`config.mk`:
```
export PLATFORM = asap7
export DESIGN_NAME = pipeline_hazard_ctrl
export DESIGN_NICKNAME = d
export VERILOG_FILES = /design/src/rtl/pipe_ctrl_pkg.sv /design/src/rtl/muldiv_timer.sv /design/src/rtl/pipeline_hazard_ctrl.sv
export SDC_FILE = /design/constraint.sdc
export NUM_CORES = 1
export LEC_CHECK = 0
export BUFFER_PORTS_ARGS = -buffer_cell BUFx2_ASAP7_75t_R
export CAP_MARGIN = 30
export CORE_UTILIZATION = 49
export CORNER = BC
export CTS_BUF_LIST = BUFx8_ASAP7_75t_R
export DETAILED_ROUTE_END_ITERATION = 8
export PLACE_DENSITY = 0.9
export RECOVER_POWER = 50
export SLEW_MARGIN = 40
export SYNTH_ARGS = -nofsm -noshare
export SYNTH_HDL_FRONTEND = slang
export SYNTH_SLANG_ARGS = --single-unit
```
`constraint.sdc`:
```
# times in ps, capacitances in fF
create_clock -name clk -period 170 [get_ports clk]
set_clock_uncertainty 5 [all_clocks]
set_input_delay 0 -clock clk [delete_from_list [all_inputs] [get_ports clk]]
set_output_delay 0 -clock clk [all_outputs]
set_load 2 [all_outputs]
```
`src/rtl/pipe_ctrl_pkg.sv`:
```
// Shared types and constants for the pipeline stall/flush sequencer.
// Latency: n/a (types only).
// Backpressure: n/a (types only).
package pipe_ctrl_pkg;

    // Mul/div sequencer states
    typedef enum logic {
        IDLE = 1'b0,
        BUSY = 1'b1
    } md_state_e;

    // Per-stage control strobes, MSB first in the order the pipeline is drawn
    typedef struct packed {
        logic pc_stop;
        logic if_id_stop;
        logic if_id_flush;
        logic id_ex_stop;
        logic id_ex_flush;
        logic ex_mem_stop;
        logic ex_mem_flush;
        logic mem_wb_flush;
        logic muldiv_done;
    } ctrl_t;

    // x0 is hardwired to zero, so a load targeting it can never create a hazard
    localparam int ZERO_REG = 0;

endpackage

```
`src/rtl/muldiv_timer.sv`:
```
// Tracks a fixed-latency mul/div in EX: stalls the front end until the result is ready.
// Latency: done_o asserts MULDIV_LAT cycles after the trigger cycle (later if a memory wait holds it).
// Backpressure: counter keeps running under mem_stall_i; completion and new triggers wait for it to clear.
//
// Ports: clk/rst (sync, active-high), ex_muldiv_i (EX holds a mul/div),
//        mem_stall_i (MEM is waiting on data memory), md_stall_o (hold front end),
//        done_o (result valid, EX advances this cycle).
module muldiv_timer
    import pipe_ctrl_pkg::*;
#(
    parameter int MULDIV_LAT = 4
) (
    input  logic clk,
    input  logic rst,
    input  logic ex_muldiv_i,
    input  logic mem_stall_i,
    output logic md_stall_o,
    output logic done_o
);

    // Trigger cycle counts as the first stall cycle, so the counter starts one short
    localparam logic [3:0] CNT_LOAD = 4'(MULDIV_LAT - 1);

    md_state_e  state_q, state_d;
    logic [3:0] cnt_q, cnt_d;

    always_comb begin
        state_d    = state_q;
        cnt_d      = cnt_q;
        md_stall_o = 1'b0;
        done_o     = 1'b0;
        case (state_q)
            IDLE: begin
                md_stall_o = ex_muldiv_i;
                // A mul/div stuck behind a memory wait does not start until EX can own the unit
                if (ex_muldiv_i && !mem_stall_i) begin
                    state_d = BUSY;
                    cnt_d   = CNT_LOAD;
                end
            end
            BUSY: begin
                if (cnt_q != 4'd0) begin
                    md_stall_o = 1'b1;
                    cnt_d      = cnt_q - 4'd1;
                end else if (!mem_stall_i) begin
                    done_o  = 1'b1;
                    state_d = IDLE;
                end
                // cnt==0 under a memory wait: park here, result held until the pipe moves
            end
            default: begin
                state_d = IDLE;
                cnt_d   = 4'd0;
            end
        endcase
    end

    always_ff @(posedge clk) begin
        if (rst) begin
            state_q <= IDLE;
            cnt_q   <= 4'd0;
        end else begin
            state_q <= state_d;
            cnt_q   <= cnt_d;
        end
    end

endmodule

```
`src/rtl/pipeline_hazard_ctrl.sv`:
```
// Central stall/flush sequencer: resolves memory wait, mul/div, taken branch and load-use into per-stage strobes.
// Latency: combinational from registered state plus inputs; no added cycles.
// Backpressure: memory wait freezes everything up to EX_MEM; mul/div freezes up to ID_EX; branches deferred under stalls.
//
// Ports: clk/rst (sync, active-high); ID source regs + use flags; EX rd, load, taken-branch, mul/div flags;
//        MEM request/ready; outputs are stop (hold) / flush (bubble) strobes per pipeline register,
//        plus muldiv_done_o.
module pipeline_hazard_ctrl
    import pipe_ctrl_pkg::*;
#(
    parameter int REG_AW     = 5,
    parameter int MULDIV_LAT = 4
) (
    input  logic              clk,
    input  logic              rst,
    input  logic [REG_AW-1:0] id_rs1_i,
    input  logic [REG_AW-1:0] id_rs2_i,
    input  logic              id_use_rs1_i,
    input  logic              id_use_rs2_i,
    input  logic [REG_AW-1:0] ex_rd_i,
    input  logic              ex_mem_read_i,
    input  logic              ex_branch_taken_i,
    input  logic              ex_muldiv_i,
    input  logic              mem_req_i,
    input  logic              mem_ready_i,
    output logic              pc_stop_o,
    output logic              if_id_stop_o,
    output logic              if_id_flush_o,
    output logic              id_ex_stop_o,
    output logic              id_ex_flush_o,
    output logic              ex_mem_stop_o,
    output logic              ex_mem_flush_o,
    output logic              mem_wb_flush_o,
    output logic              muldiv_done_o
);

    logic  mem_stall;
    logic  md_stall;
    logic  md_done;
    logic  load_use;
    logic  branch_eff;
    logic  rst_d_q, rst_d_d;
    logic  branch_pend_q, branch_pend_d;
    ctrl_t ctrl;

    muldiv_timer #(
        .MULDIV_LAT (MULDIV_LAT)
    ) u_muldiv_timer (
        .clk         (clk),
        .rst         (rst),
        .ex_muldiv_i (ex_muldiv_i),
        .mem_stall_i (mem_stall),
        .md_stall_o  (md_stall),
        .done_o      (md_done)
    );

    assign mem_stall = mem_req_i & ~mem_ready_i;

    assign load_use = ex_mem_read_i && (ex_rd_i != REG_AW'(ZERO_REG)) &&
                      ((id_use_rs1_i && (id_rs1_i == ex_rd_i)) ||
                       (id_use_rs2_i && (id_rs2_i == ex_rd_i)));

    // A branch seen while stalled is remembered so it still redirects once the pipe moves
    assign branch_eff = ex_branch_taken_i | branch_pend_q;

    always_comb begin
        rst_d_d       = rst;
        branch_pend_d = 1'b0;
        if (!rst && (mem_stall || md_stall)) begin
            branch_pend_d = branch_eff;
        end
    end

    always_comb begin
        ctrl = '0;
        if (mem_stall) begin
            ctrl.pc_stop      = 1'b1;
            ctrl.if_id_stop   = 1'b1;
            ctrl.id_ex_stop   = 1'b1;
            ctrl.ex_mem_stop  = 1'b1;
            ctrl.mem_wb_flush = 1'b1;
        end else if (md_stall) begin
            ctrl.pc_stop      = 1'b1;
            ctrl.if_id_stop   = 1'b1;
            ctrl.id_ex_stop   = 1'b1;
            ctrl.ex_mem_flush = 1'b1;
        end else if (branch_eff) begin
            // PC keeps running so the redirect target loads this cycle
            ctrl.if_id_flush  = 1'b1;
            ctrl.id_ex_flush  = 1'b1;
        end else if (load_use) begin
            ctrl.pc_stop      = 1'b1;
            ctrl.if_id_stop   = 1'b1;
            ctrl.id_ex_flush  = 1'b1;
        end
        ctrl.muldiv_done = md_done;
        // Discard whatever was fetched while reset was releasing, unless IF_ID is being held
        if (rst_d_q && !ctrl.if_id_stop) begin
            ctrl.if_id_flush = 1'b1;
        end
        if (rst) begin
            ctrl = '0;
        end
    end

    always_ff @(posedge clk) begin
        if (rst) begin
            rst_d_q       <= 1'b1;
            branch_pend_q <= 1'b0;
        end else begin
            rst_d_q       <= rst_d_d;
            branch_pend_q <= branch_pend_d;
        end
    end

    assign pc_stop_o      = ctrl.pc_stop;
    assign if_id_stop_o   = ctrl.if_id_stop;
    assign if_id_flush_o  = ctrl.if_id_flush;
    assign id_ex_stop_o   = ctrl.id_ex_stop;
    assign id_ex_flush_o  = ctrl.id_ex_flush;
    assign ex_mem_stop_o  = ctrl.ex_mem_stop;
    assign ex_mem_flush_o = ctrl.ex_mem_flush;
    assign mem_wb_flush_o = ctrl.mem_wb_flush;
    assign muldiv_done_o  = ctrl.muldiv_done;

endmodule

```
==> summary.md, run 1 <==
| Metric | Value |
|---|---|
| WL M2 | `just over 70 µm` |
| Syn Area/Cell | `approximately 0.12 µm²` |
| Synth warn | `1` |
| CTS max path bufs | `2` |
| Violated checks | `setup timing` |
| # H-tree levels | `1` |
| Data arrival, critical path | `about 170 ps` |
| Max Clk Rate | `5664 MHz` |
| Design Area, Final | `roughly 14 µm²` |
| Syn nets | `100` |
| Final hold vios | `0` |
| Gp weighted congestion | `approximately 0.50` |
| # DRC | `0` |
| CTS sink count | `7` |
| Largest net degree at the start of global routing | `10` |
| Critical Path RT | `165 ps` |
| Sequential area share after synthesis | `between 20% and 30%` |
| DR WL/cell | `1.457 µm` |
| Synth top area share | `between 20% and 30%` |
| Fin crit share | `103.9%` |
| Pleak | `about 9.1 nW` |
| Crit path max fanout | `3` |
| M4 WL | `around 26 µm` |
| TritonCTS Buffers | `3` |
| Status | `finished with violations` |
| Fin Hold WS | `just under 6 ps` |
| Setup_tns | `-21.26 ps` |
| Area contributors post-synth | `DFFHQNx1 22%, XNOR2x2 17%, AND3x1 9.5%, OA211x2 6.3%, INVx1 4.7%` |
| Ratio of cells with drive above 1 in the final layout | `about three fifths` |
| Die area | `around 40 µm²` |
| Most frequent cells in the layout | `35 x BUFx2, 11 x INVx1, 10 x XNOR2x2, 10 x AND3x1, 9 x BUFx3` |
| HP Class | `input pin to flip-flop` |
| Number of global-route vias before repair | `between 800 and 900` |
| Root Buffer | `BUFx8` |
| Max-cap check violation count | `0` |
| Area Overhead vs Synth | `48.89%` |
| Setup CP Type | `flip-flop to output port` |
| Final-stage net count | `between 100 and 150` |
| Mapped Cells | `76` |
| GR Util All Layers | `under 10%` |
| R2r setup slk | `around 4.4 ps` |
| Antenna viol nets, final | `0` |
| Starting DRC count in detailed routing | `7` |
| IO Port Bufs | `32` |
| Clock latency on the worst-skew pair | `between 30 and 40 ps` |
| Drt total wl | `about 220 µm` |
| Fin. max-slew vios | `0` |
| Reg clk slew, reported paths | `8 ps` |
| Crit path launch type | `flip-flop` |
| Power per cell area | `21430 mW/mm²` |
| IO Pins | `33` |
| Headroom to the max-slew limit | `approximately 87%` |
| Vert. Die Dim | `roughly 6.3 µm` |
| Crit end category | `output port` |
| Count of different cell masters after synthesis | `24` |
| Cell Int Power | `roughly 0.21 mW` |
| CP Buf/Inv Count | `1` |
| Worst-margin pin slew | `41.60 ps` |
| M3 WL post-DR | `about 99 µm` |
| Place WS | `~13 ps` |
| Max incr delay on CP | `about 40 ps` |
| Ant. Diodes | `0` |
| FF+latch count, synth | `7` |
| Tmin final | `between 150 and 200 ps` |
| CP max-delay cell | `DFFHQNx1` |
| Net Sw Power | `around 0.079 mW` |
| Final worst slack | `-6.566 ps` |
| Post-DP Area | `around 12 µm²` |
| Tot Pwr | `approximately 0.29 mW` |
| Worst VDD drop | `about 7.3 mV` |
| Final setup vio count | `4` |
| Part of the power in registers | `between 20 and 25%` |
| Starting density of the core | `between 50 and 60%` |
| Sw frac | `about 27%` |
| First-pass DRT Iterations | `2` |
| CP delay by family, top | `compound AO/OA/AOI/OAI gates` |
| CTS tree | `built` |
| Via count | `just under 900` |
| Logic pwr share | `roughly two fifths` |
| Grt ovf | `0` |
| Cell taking the most area after synthesis | `DFFHQNx1` |
| Fillers | `89` |
| Netlist Area Pre-Place | `around 9.2 µm²` |
| Die width | `~6.3 µm` |
| Core area | `between 15 and 20 µm²` |
| Critical Path, Cell by Cell | `AND4x2 > NAND2x1 > AO21x2 > AO32x1 > BUFx3` |
| RSZ-0062 raised after global routing | `true` |
| Post-DP HPWL | `around 180 µm` |
| Row count | `15` |
| Vias per Instance | `slightly below 6` |
| First-pass GRT wire length | `~370 µm` |
| Clock share of power | `36.7%` |
| Commonest non-fill, non-tap cell in the layout | `BUFx2` |
## sequential cells by signal (all words and copies together), names as in the netlist
register,count
u_muldiv_timer.cnt_q,4
branch_pend_q,1
rst_d_q,1
u_muldiv_timer.state_q,1
## final cells by class
class / count / area, µm² / share of cell area [%]
Clock buffer: 3 / 0.5249 / 3.826
Tap cell: 30 / 0.8748 / 6.376
Inverter: 10 / 0.4374 / 3.188
Multi-Input combinational cell: 56 / 6.459 / 47.08
Timing Repair Buffer: 44 / 3.339 / 24.34
Clock inverter: 1 / 0.04374 / 0.3188
Sequential cell: 7 / 2.041 / 14.88
## per-layer routing
layer  global-route usage [%]  vias to the layer above  part of all wire (%)
M6                          0                        0                     0
M1                          -                      357                     -
M5                      5.901                        0                    10
M7                          0                        -                     0
M3                      13.37                       72                    45
M2                      13.97                      432                    33
M4                      3.814                       29                    12
## through the flow
step                cells  utilization (%)
floorplan              76                -
global placement      138            71.73
detailed placement    138            71.73
CTS                   150            78.73
global route          151            79.41
finish                151            79.41
## power by group through the flow
| stage | Sequential (mW) | Combinational, mW | Clock (mW) |
|---|---|---|---|
| after floorplan | 0.0748 | 0.0729 | 0 |
| after global placement | 0.0737 | 0.102 | 0 |
| after detailed placement | 0.0738 | 0.104 | 0 |
| after CTS | 0.0717 | 0.112 | 0.109 |
| after global routing | 0.0719 | 0.119 | 0.111 |
| final | 0.0717 | 0.114 | 0.108 |
## worst reg2reg max path, stage delays in order (launching register included)
cell and delay (ps):
DFFHQNx1 37, BUFx3 22, BUFx3 17, OA211x2 32, OR3x1 22, OA211x2 27
## final timing paths
path	end	cells past startpoint	startpoint
setup reg to reg	u_muldiv_timer.cnt_q[0]	5	u_muldiv_timer.state_q
hold reg to reg	branch_pend_q	2	branch_pend_q
setup / recovery	if_id_stop_o	5	u_muldiv_timer.cnt_q[3]
hold / removal	branch_pend_q	5	ex_branch_taken_i
## kinds of logic after synthesis
family / after synthesis / share of synthesized area (%)
xor+xnor: 10 / 17.41
compound gates: 15 / 20.41
flops: 7 / 22.15
simple gates: 31 / 32.12
buf+inv: 13 / 7.911
## Yosys cell counts (all sizes together)
cell and n:
AND2 3, OR2 2, AO21 3, OA21 1
DFFHQN 7, AOI211 2, NAND3 1, XNOR2 10
AND3 10, INV 10, OA22 1, AO32 2
OR4 2, AND4 3, OA211 5, AOI221 1
BUF 3, NOR2 4, OR3 3, NAND2 3
## timing repair
action | CTS | global route
gates resized for setup | 1 | 2
endpoints found under the hold margin | 4 | 0
pin swaps | 3 | 2
setup endpoints to repair | 5 | 5
hold buffers | 5 | 0
setup buffers | 4 | 1
(Power assumes the default switching activity.)
==> run 2, diff against run 1 <==
Settings changed: SETUP_SLACK_MARGIN set to 20.0.
==> summary.md, run 2 (same netlist as run 1, synthesis figures left out) <==
| Metric | Value |
|---|---|
| Worst VDD drop | `6.390 mV (-13%)` |
| Critical Path, Cell by Cell | `AND4x2 > NAND2x1 > AO21x2 > AO32x1 > BUFx3` |
| Cell Int Power | `0.2198 mW (+2.3%)` |
| Violated checks | `setup timing` |
| Fin Hold WS | `4.996 ps (-0.8032 ps)` |
| M4 WL | `26 µm (unchanged)` |
| HP Class | `input pin to flip-flop` |
| Starting density of the core | `53.34% (unchanged)` |
| # DRC | `0 (unchanged)` |
| Most frequent cells in the layout | `32 x BUFx2, 15 x BUFx3, 11 x INVx1` |
| Setup CP Type | `flip-flop to output port` |
| Drt total wl | `251 µm (+14%)` |
| Hold Path Origin | `mem_req_i` |
| Logic pwr share | `39.9% (+1.0 points)` |
| CP Buf/Inv Count | `1 (unchanged)` |
| Row count | `15 (unchanged)` |
| CTS max path bufs | `2 (unchanged)` |
| Critical Path RT | `165 ps (about the same)` |
| CTS sink count | `7 (unchanged)` |
| Final-stage net count | `149 (+2.1%)` |
| Final hold vios | `0 (unchanged)` |
| Max Clk Rate | `5528 MHz (-2.4%)` |
| Headroom to the max-slew limit | `86.14% (-0.86 points)` |
| Vert. Die Dim | `6.336 µm (unchanged)` |
| Starting DRC count in detailed routing | `15 (+8)` |
| R2r setup slk | `17 ps (+13 ps)` |
| Crit path max fanout | `3 (unchanged)` |
| Sw frac | `27.52% (+0.59 points)` |
| Max reg flops | `4 (unchanged)` |
| IO Port Bufs | `32 (unchanged)` |
| WL M2 | `88 µm (+22%)` |
| Root Buffer | `BUFx8` |
| Tmin final | `180.9 ps (+4.328 ps)` |
| Data arrival, critical path | `176 ps (+4 ps)` |
| Grt ovf | `0 (unchanged)` |
| Die area | `40.14 µm² (unchanged)` |
| Status | `finished with violations` |
| CTS tree | `built` |
| Final setup vio count | `5 (+1)` |
| Hold EP | `u_muldiv_timer.state_q` |
| GR Util All Layers | `7.004% (-0.44 points)` |
| M3 WL post-DR | `116 µm (+17%)` |
| Die width | `6.336 µm (unchanged)` |
| Vias per Instance | `6.078 (+3.1%)` |
| Area Overhead vs Synth | `52.37%` |
| Antenna viol nets, final | `0 (unchanged)` |
| Fin. max-slew vios | `0 (unchanged)` |
| Number of global-route vias before repair | `880 (+0.92%)` |
| Largest reg by FF count | `u_muldiv_timer.cnt_q` |
| Final worst slack | `-10.89 ps (-4.328 ps)` |
| Reg2Reg Capture Point | `u_muldiv_timer.cnt_q[0]` |
| CP max-delay cell | `DFFHQNx1` |
| WP depth | `5 (unchanged)` |
| RSZ-0062 raised after global routing | `true` |
| Crit end category | `output port` |
| Final Util | `81.27% (+1.9 points)` |
| Hold depth | `4 (-1)` |
| Core area | `17.28 µm² (unchanged)` |
| Reg clk slew, reported paths | `8 ps (about the same)` |
| Fillers | `91 (+2.2%)` |
| Net Sw Power | `0.08346 mW (+5.4%)` |
| Max-cap check violation count | `0 (unchanged)` |
| First-pass GRT wire length | `364 µm (-2.4%)` |
| TritonCTS Buffers | `3 (unchanged)` |
| CP delay by family, top | `compound AO/OA/AOI/OAI gates` |
| Ratio of cells with drive above 1 in the final layout | `61.29% (+1.8 points)` |
| First-pass DRT Iterations | `2 (unchanged)` |
| IO Pins | `33 (unchanged)` |
| Via count | `936 (+5.2%)` |
| RR Startpoint | `u_muldiv_timer.cnt_q[0]` |
| # H-tree levels | `1 (unchanged)` |
| Max Used Layer | `M5` |
| DR WL/cell | `1.630 µm (+12%)` |
| Crit path launch type | `flip-flop` |
| Clock share of power | `36.2% (-0.5 points)` |
| FF-to-FF path depth | `5 (unchanged)` |
| Clock latency on the worst-skew pair | `32 ps (about the same)` |
| Gp weighted congestion | `0.5191 (+4.9%)` |
| Worst-margin pin slew | `44.34 ps (+2.740 ps)` |
| Post-DP HPWL | `171.9 µm (-6.4%)` |
| Fin crit share | `106.4% (+2.5 points)` |
| Pleak | `9.492 nW (+4.1%)` |
| Part of the power in registers | `23.9% (-0.5 points)` |
| Commonest non-fill, non-tap cell in the layout | `BUFx2` |
| Largest net degree at the start of global routing | `10 (unchanged)` |
| Max incr delay on CP | `40 ps (about the same)` |
| Ant. Diodes | `0 (unchanged)` |
| Power per cell area | `21600 mW/mm² (+0.79%)` |
## run 2: cell types whose count changed in the layout (fill, tap and decap cells not counted), sizes merged
| cell | before | now |
|---|---|---|
| BUF | 47 | 50 |
## run 2: cell type report
type / count / area, µm² / area share, %
multi-input combinational: 56 / 6.474 / 46.11
sequential: 7 / 2.041 / 14.54
clock buffer: 3 / 0.5249 / 3.738
timing repair buffer: 47 / 3.645 / 25.96
inverter: 10 / 0.4374 / 3.115
clock inverter: 1 / 0.04374 / 0.3115
tap: 30 / 0.8748 / 6.231
## run 2: layer usage
metal / up-vias / track usage (%)
M7: - / 0
M1: 363 / -
M2: 469 / 14.84
M6: 0 / 0
M5: 0 / 4.426
M3: 78 / 12.59
M4: 26 / 2.784
## run 2: stage by stage
| step | cells | TNS [ps] | area [µm²] | setup slack [ps] | total power [mW] |
|---|---|---|---|---|---|
| after floorplan | 76 | 0 | 9.215 | 10.09 | 0.1478 |
| after global placement | 140 | 0 | 12.57 | 18.46 | 0.1784 |
| after detailed placement | 140 | 0 | 12.57 | 14.94 | 0.1795 |
| after CTS | 151 | -23.27 | 13.72 | -7.483 | 0.2948 |
| after global routing | 154 | -59.33 | 14.04 | -13.86 | 0.3104 |
| final | 154 | -44.56 | 14.04 | -10.89 | 0.3033 |
## run 2: how the worst max path moves through the flow
stage	start	end	slack, ps
after CTS	u_muldiv_timer.cnt_q[3]	if_id_stop_o	-7
after floorplan	u_muldiv_timer.cnt_q[0]	pc_stop_o	10
after detailed placement	u_muldiv_timer.cnt_q[2]	if_id_stop_o	15
after global routing	u_muldiv_timer.cnt_q[0]	if_id_stop_o	-14
after global placement	u_muldiv_timer.cnt_q[2]	pc_stop_o	18
final	u_muldiv_timer.cnt_q[0]	if_id_stop_o	-11
## run 2: power groups by stage
| stage | Combinational, mW | Clock (mW) | Sequential (mW) |
|---|---|---|---|
| global route | 0.125 | 0.113 | 0.0725 |
| finish | 0.121 | 0.110 | 0.0724 |
| CTS | 0.113 | 0.110 | 0.0721 |
| detailed placement | 0.106 | 0 | 0.0734 |
| global placement | 0.105 | 0 | 0.0734 |
| floorplan | 0.0730 | 0 | 0.0748 |
## run 2: what timing repair did
action	in CTS	in global routing
hold endpoints to repair	4	0
hold buffers	5	0
setup buffers	2	3
endpoints found under the setup margin	7	9
pin swaps	1	4
resized for setup	3	4
## run 2: tightest hold or removal path, stage by stage
cell and delay, ps:
BUFx2 13, INVx1 7, OR3x1 20, AND3x1 12
==> run 3, diff against run 2 <==
Settings changed: ABC_AREA set to 1, CORE_UTILIZATION 49 to 53, CTS_CLUSTER_SIZE set to 8, PLACE_DENSITY 0.9 to 0.95.
Clock period 170 ps to 230 ps, I/O delays scaled along.
==> summary.md, run 3 <==
| Metric | Value |
|---|---|
| # H-tree levels | `1 (unchanged)` |
| Vias per Instance | `5.452 (-10%)` |
| Fin crit share | `about 90%` |
| Hold Path Origin | `rst` |
| First-pass DRT Iterations | `2 (unchanged)` |
| RSZ-0062 raised after global routing | `false` |
| IO Pins | `33 (unchanged)` |
| CTS tree | `built` |
| Max-cap check violation count | `0 (unchanged)` |
| CTS max path bufs | `2 (unchanged)` |
| Max Clk Rate | `about 4800 MHz` |
| Die area | `38.14 µm² (-5.0%)` |
| Worst VDD drop | `4.160 mV (-35%)` |
| Synth top cells by count | `11 x INVx1, 11 x NAND2x1, 10 x XNOR2x2, 7 x DFFHQNx1` |
| Crit end category | `output port` |
| Via count | `796 (-15%)` |
| First-pass GRT wire length | `305 µm (-16%)` |
| Max reg flops | `4 (unchanged)` |
| IO Port Bufs | `32 (unchanged)` |
| Final hold vios | `0 (unchanged)` |
| TritonCTS Buffers | `3 (unchanged)` |
| Sequential area share after synthesis | `22.08% (-0.070 points)` |
| # DRC | `0 (unchanged)` |
| Number of global-route vias before repair | `841 (-4.4%)` |
| Grt ovf | `0 (unchanged)` |
| Syn nets | `101 (+1.0%)` |
| Final-stage net count | `141 (-5.4%)` |
| Synth top area share | `22.08% (-0.070 points)` |
| Die width | `6.176 µm (-2.5%)` |
| Most frequent cells in the layout | `35 x BUFx2, 12 x INVx1, 11 x NAND2x1` |
| Crit path max fanout | `5 (+2)` |
| Count of different cell masters after synthesis | `22 (-8.3%)` |
| Largest net degree at the start of global routing | `7 (-3)` |
| Tmin final | `between 200 and 250 ps` |
| Ratio of cells with drive above 1 in the final layout | `55.17% (-6.1 points)` |
| RR Startpoint | `u_muldiv_timer.cnt_q[0]` |
| HP Class | `input pin to flip-flop` |
| DR WL/cell | `1.301 µm (-20%)` |
| Largest reg by FF count | `u_muldiv_timer.cnt_q` |
| Critical path startpoint | `u_muldiv_timer.cnt_q[0]` |
| Fin. max-slew vios | `0 (unchanged)` |
| Top FF cell, synth | `DFFHQNx1` |
| Headroom to the max-slew limit | `85.84% (-0.30 points)` |
| Commonest non-fill, non-tap cell in the layout | `BUFx2` |
| Gp weighted congestion | `0.4721 (-9.1%)` |
| Multi-input logic area | `6.488 µm² (+0.23%)` |
| Crit path launch type | `flip-flop` |
| CTS sink count | `7 (unchanged)` |
| Core area | `16.62 µm² (-3.8%)` |
| Drt total wl | `190 µm (-24%)` |
| Clock latency on the worst-skew pair | `31 ps (about the same)` |
| Reg clk slew, reported paths | `7 ps (about the same)` |
| Final setup vio count | `0 (-5)` |
| Starting DRC count in detailed routing | `1 (-14)` |
| Antenna viol nets, final | `0 (unchanged)` |
| Status | `completed` |
| Mapped Cells | `77 (+1.3%)` |
| Post-DP Area | `12.23 µm² (-2.7%)` |
| Row count | `15 (unchanged)` |
| Final Util | `79.82% (-1.4 points)` |
| Area contributors post-synth | `DFFHQNx1 22%, XNOR2x2 17%, NAND2x1 10%, AOI211x1 5.7%, OA21x2 5.5%` |
| Netlist Area Pre-Place | `9.244 µm² (+0.31%)` |
| Starting density of the core | `55.62% (+2.3 points)` |
| FF+latch count, synth | `7 (unchanged)` |
| Post-DP HPWL | `162.8 µm (-5.3%)` |
| Pleak | `8.231 nW (-13%)` |
| Syn Area/Cell | `0.1201 µm² (-0.99%)` |
| Synth warn | `1 (unchanged)` |
| Critical Path RT | `225 ps (+60 ps)` |
| Area Overhead vs Synth | `43.53%` |
| Vert. Die Dim | `6.176 µm (-2.5%)` |
| Cell taking the most area after synthesis | `DFFHQNx1` |
| Setup CP Type | `flip-flop to output port` |
| Root Buffer | `BUFx8` |
| GR Util All Layers | `6.618% (-0.39 points)` |
| Data arrival, critical path | `202 ps (+26 ps)` |
| Async SR Flop Fraction | `0% (unchanged)` |
| Power per cell area | `16040 mW/mm² (-26%)` |
| Setup_tns | `0 ps (+44.56 ps)` |
| Ant. Diodes | `0 (unchanged)` |
| Worst-margin pin slew | `45.31 ps (+0.9651 ps)` |
| Fillers | `83 (-8.8%)` |
| Register area | `2.041 µm² (unchanged)` |
| Design Area, Final | `13.27 µm² (-5.5%)` |
-- run 3: changes by cell type in the layout (fill, tap and decap cells not counted), sizes merged, moves of 3 or more --
cell,before,now
AND4,3,0
AND3,10,3
OA21,1,5
BUF,50,41
NAND2,3,12
OA211,5,1
-- run 3: cells by family (layout without fill, tap and decap cells) --
| kind of cell | Yosys count | count (layout) | synth area share, % |
|---|---|---|---|
| buffers and inverters | 14 | 53 | 7.571 |
| XOR/XNOR | 10 | 10 | 17.35 |
| flip-flops | 7 | 7 | 22.08 |
| AND/OR/NAND/NOR | 30 | 30 | 32.65 |
| AO/OA/AOI/OAI | 16 | 16 | 20.35 |
-- run 3: metrics by stage --
| step | cells | power [mW] | hold WS [ps] | setup slack, ps |
|---|---|---|---|---|
| 2_1_floorplan | 77 | 0.1113 | -14.20 | 48.91 |
| 3_5_place_dp | 136 | 0.1298 | 7.589 | 45.34 |
| 6_report | 146 | 0.2128 | 1.001 | 23.38 |
| 3_3_place_gp | 136 | 0.1284 | 7.587 | 49.53 |
| 4_1_cts | 144 | 0.2106 | 0.6492 | 21.05 |
| 5_1_grt | 146 | 0.2188 | 1.760 | 15.51 |
-- run 3: path summary, 6_finish.rpt --
check                                          endpoint  slack (ps)  cells after the start
worst min register to register  u_muldiv_timer.cnt_q[3]          36                      1
worst max-delay path                      if_id_flush_o          23                      7
worst max register to register   u_muldiv_timer.state_q          59                      6
worst min-delay path            u_muldiv_timer.cnt_q[1]           1                      4
-- run 3: area by class of cell --
class	instances	area share, %
timing repair buffer	38	21.21
clock buffer	3	3.956
multi-input combinational	56	48.90
inverter	11	3.626
tap	30	6.593
clock inverter	1	0.3297
sequential	7	15.38
-- run 3: power by group --
part / switching (mW) / total, mW / internal, mW
Sequential: 0.00418 / 0.0555 / 0.0514
Clock: 0.0196 / 0.0793 / 0.0597
Combinational: 0.0370 / 0.0780 / 0.0410
Total: 0.0608 / 0.213 / 0.152
-- run 3: timing repair --
action / 4_1_cts / 5_1_grt
pin swaps: 0 / 1
hold buffers: 3 / 0
endpoints found under the hold margin: 6 / 0
setup endpoints to repair: 2 / 2
resized for setup: 0 / 0
setup buffers: 1 / 2
-- run 3: critical path, stage by stage (launching register included) --
cell and delay (ps):
DFFHQNx1 45, AND3x1 25, NAND2x2 12, AOI211x1 26
BUFx3 23, NAND3x1 14, AOI21x1 8, BUFx2 17
-- run 3: per-layer routing --
layer  global-route usage [%]  up-vias  routed length, µm
M7                          0        -                  0
M4                      2.342       28                 15
M1                          -      324                  -
M3                      14.27       49                 97
M2                      10.55      395                 54
M5                      5.282        0                 22
M6                          0        0                  0
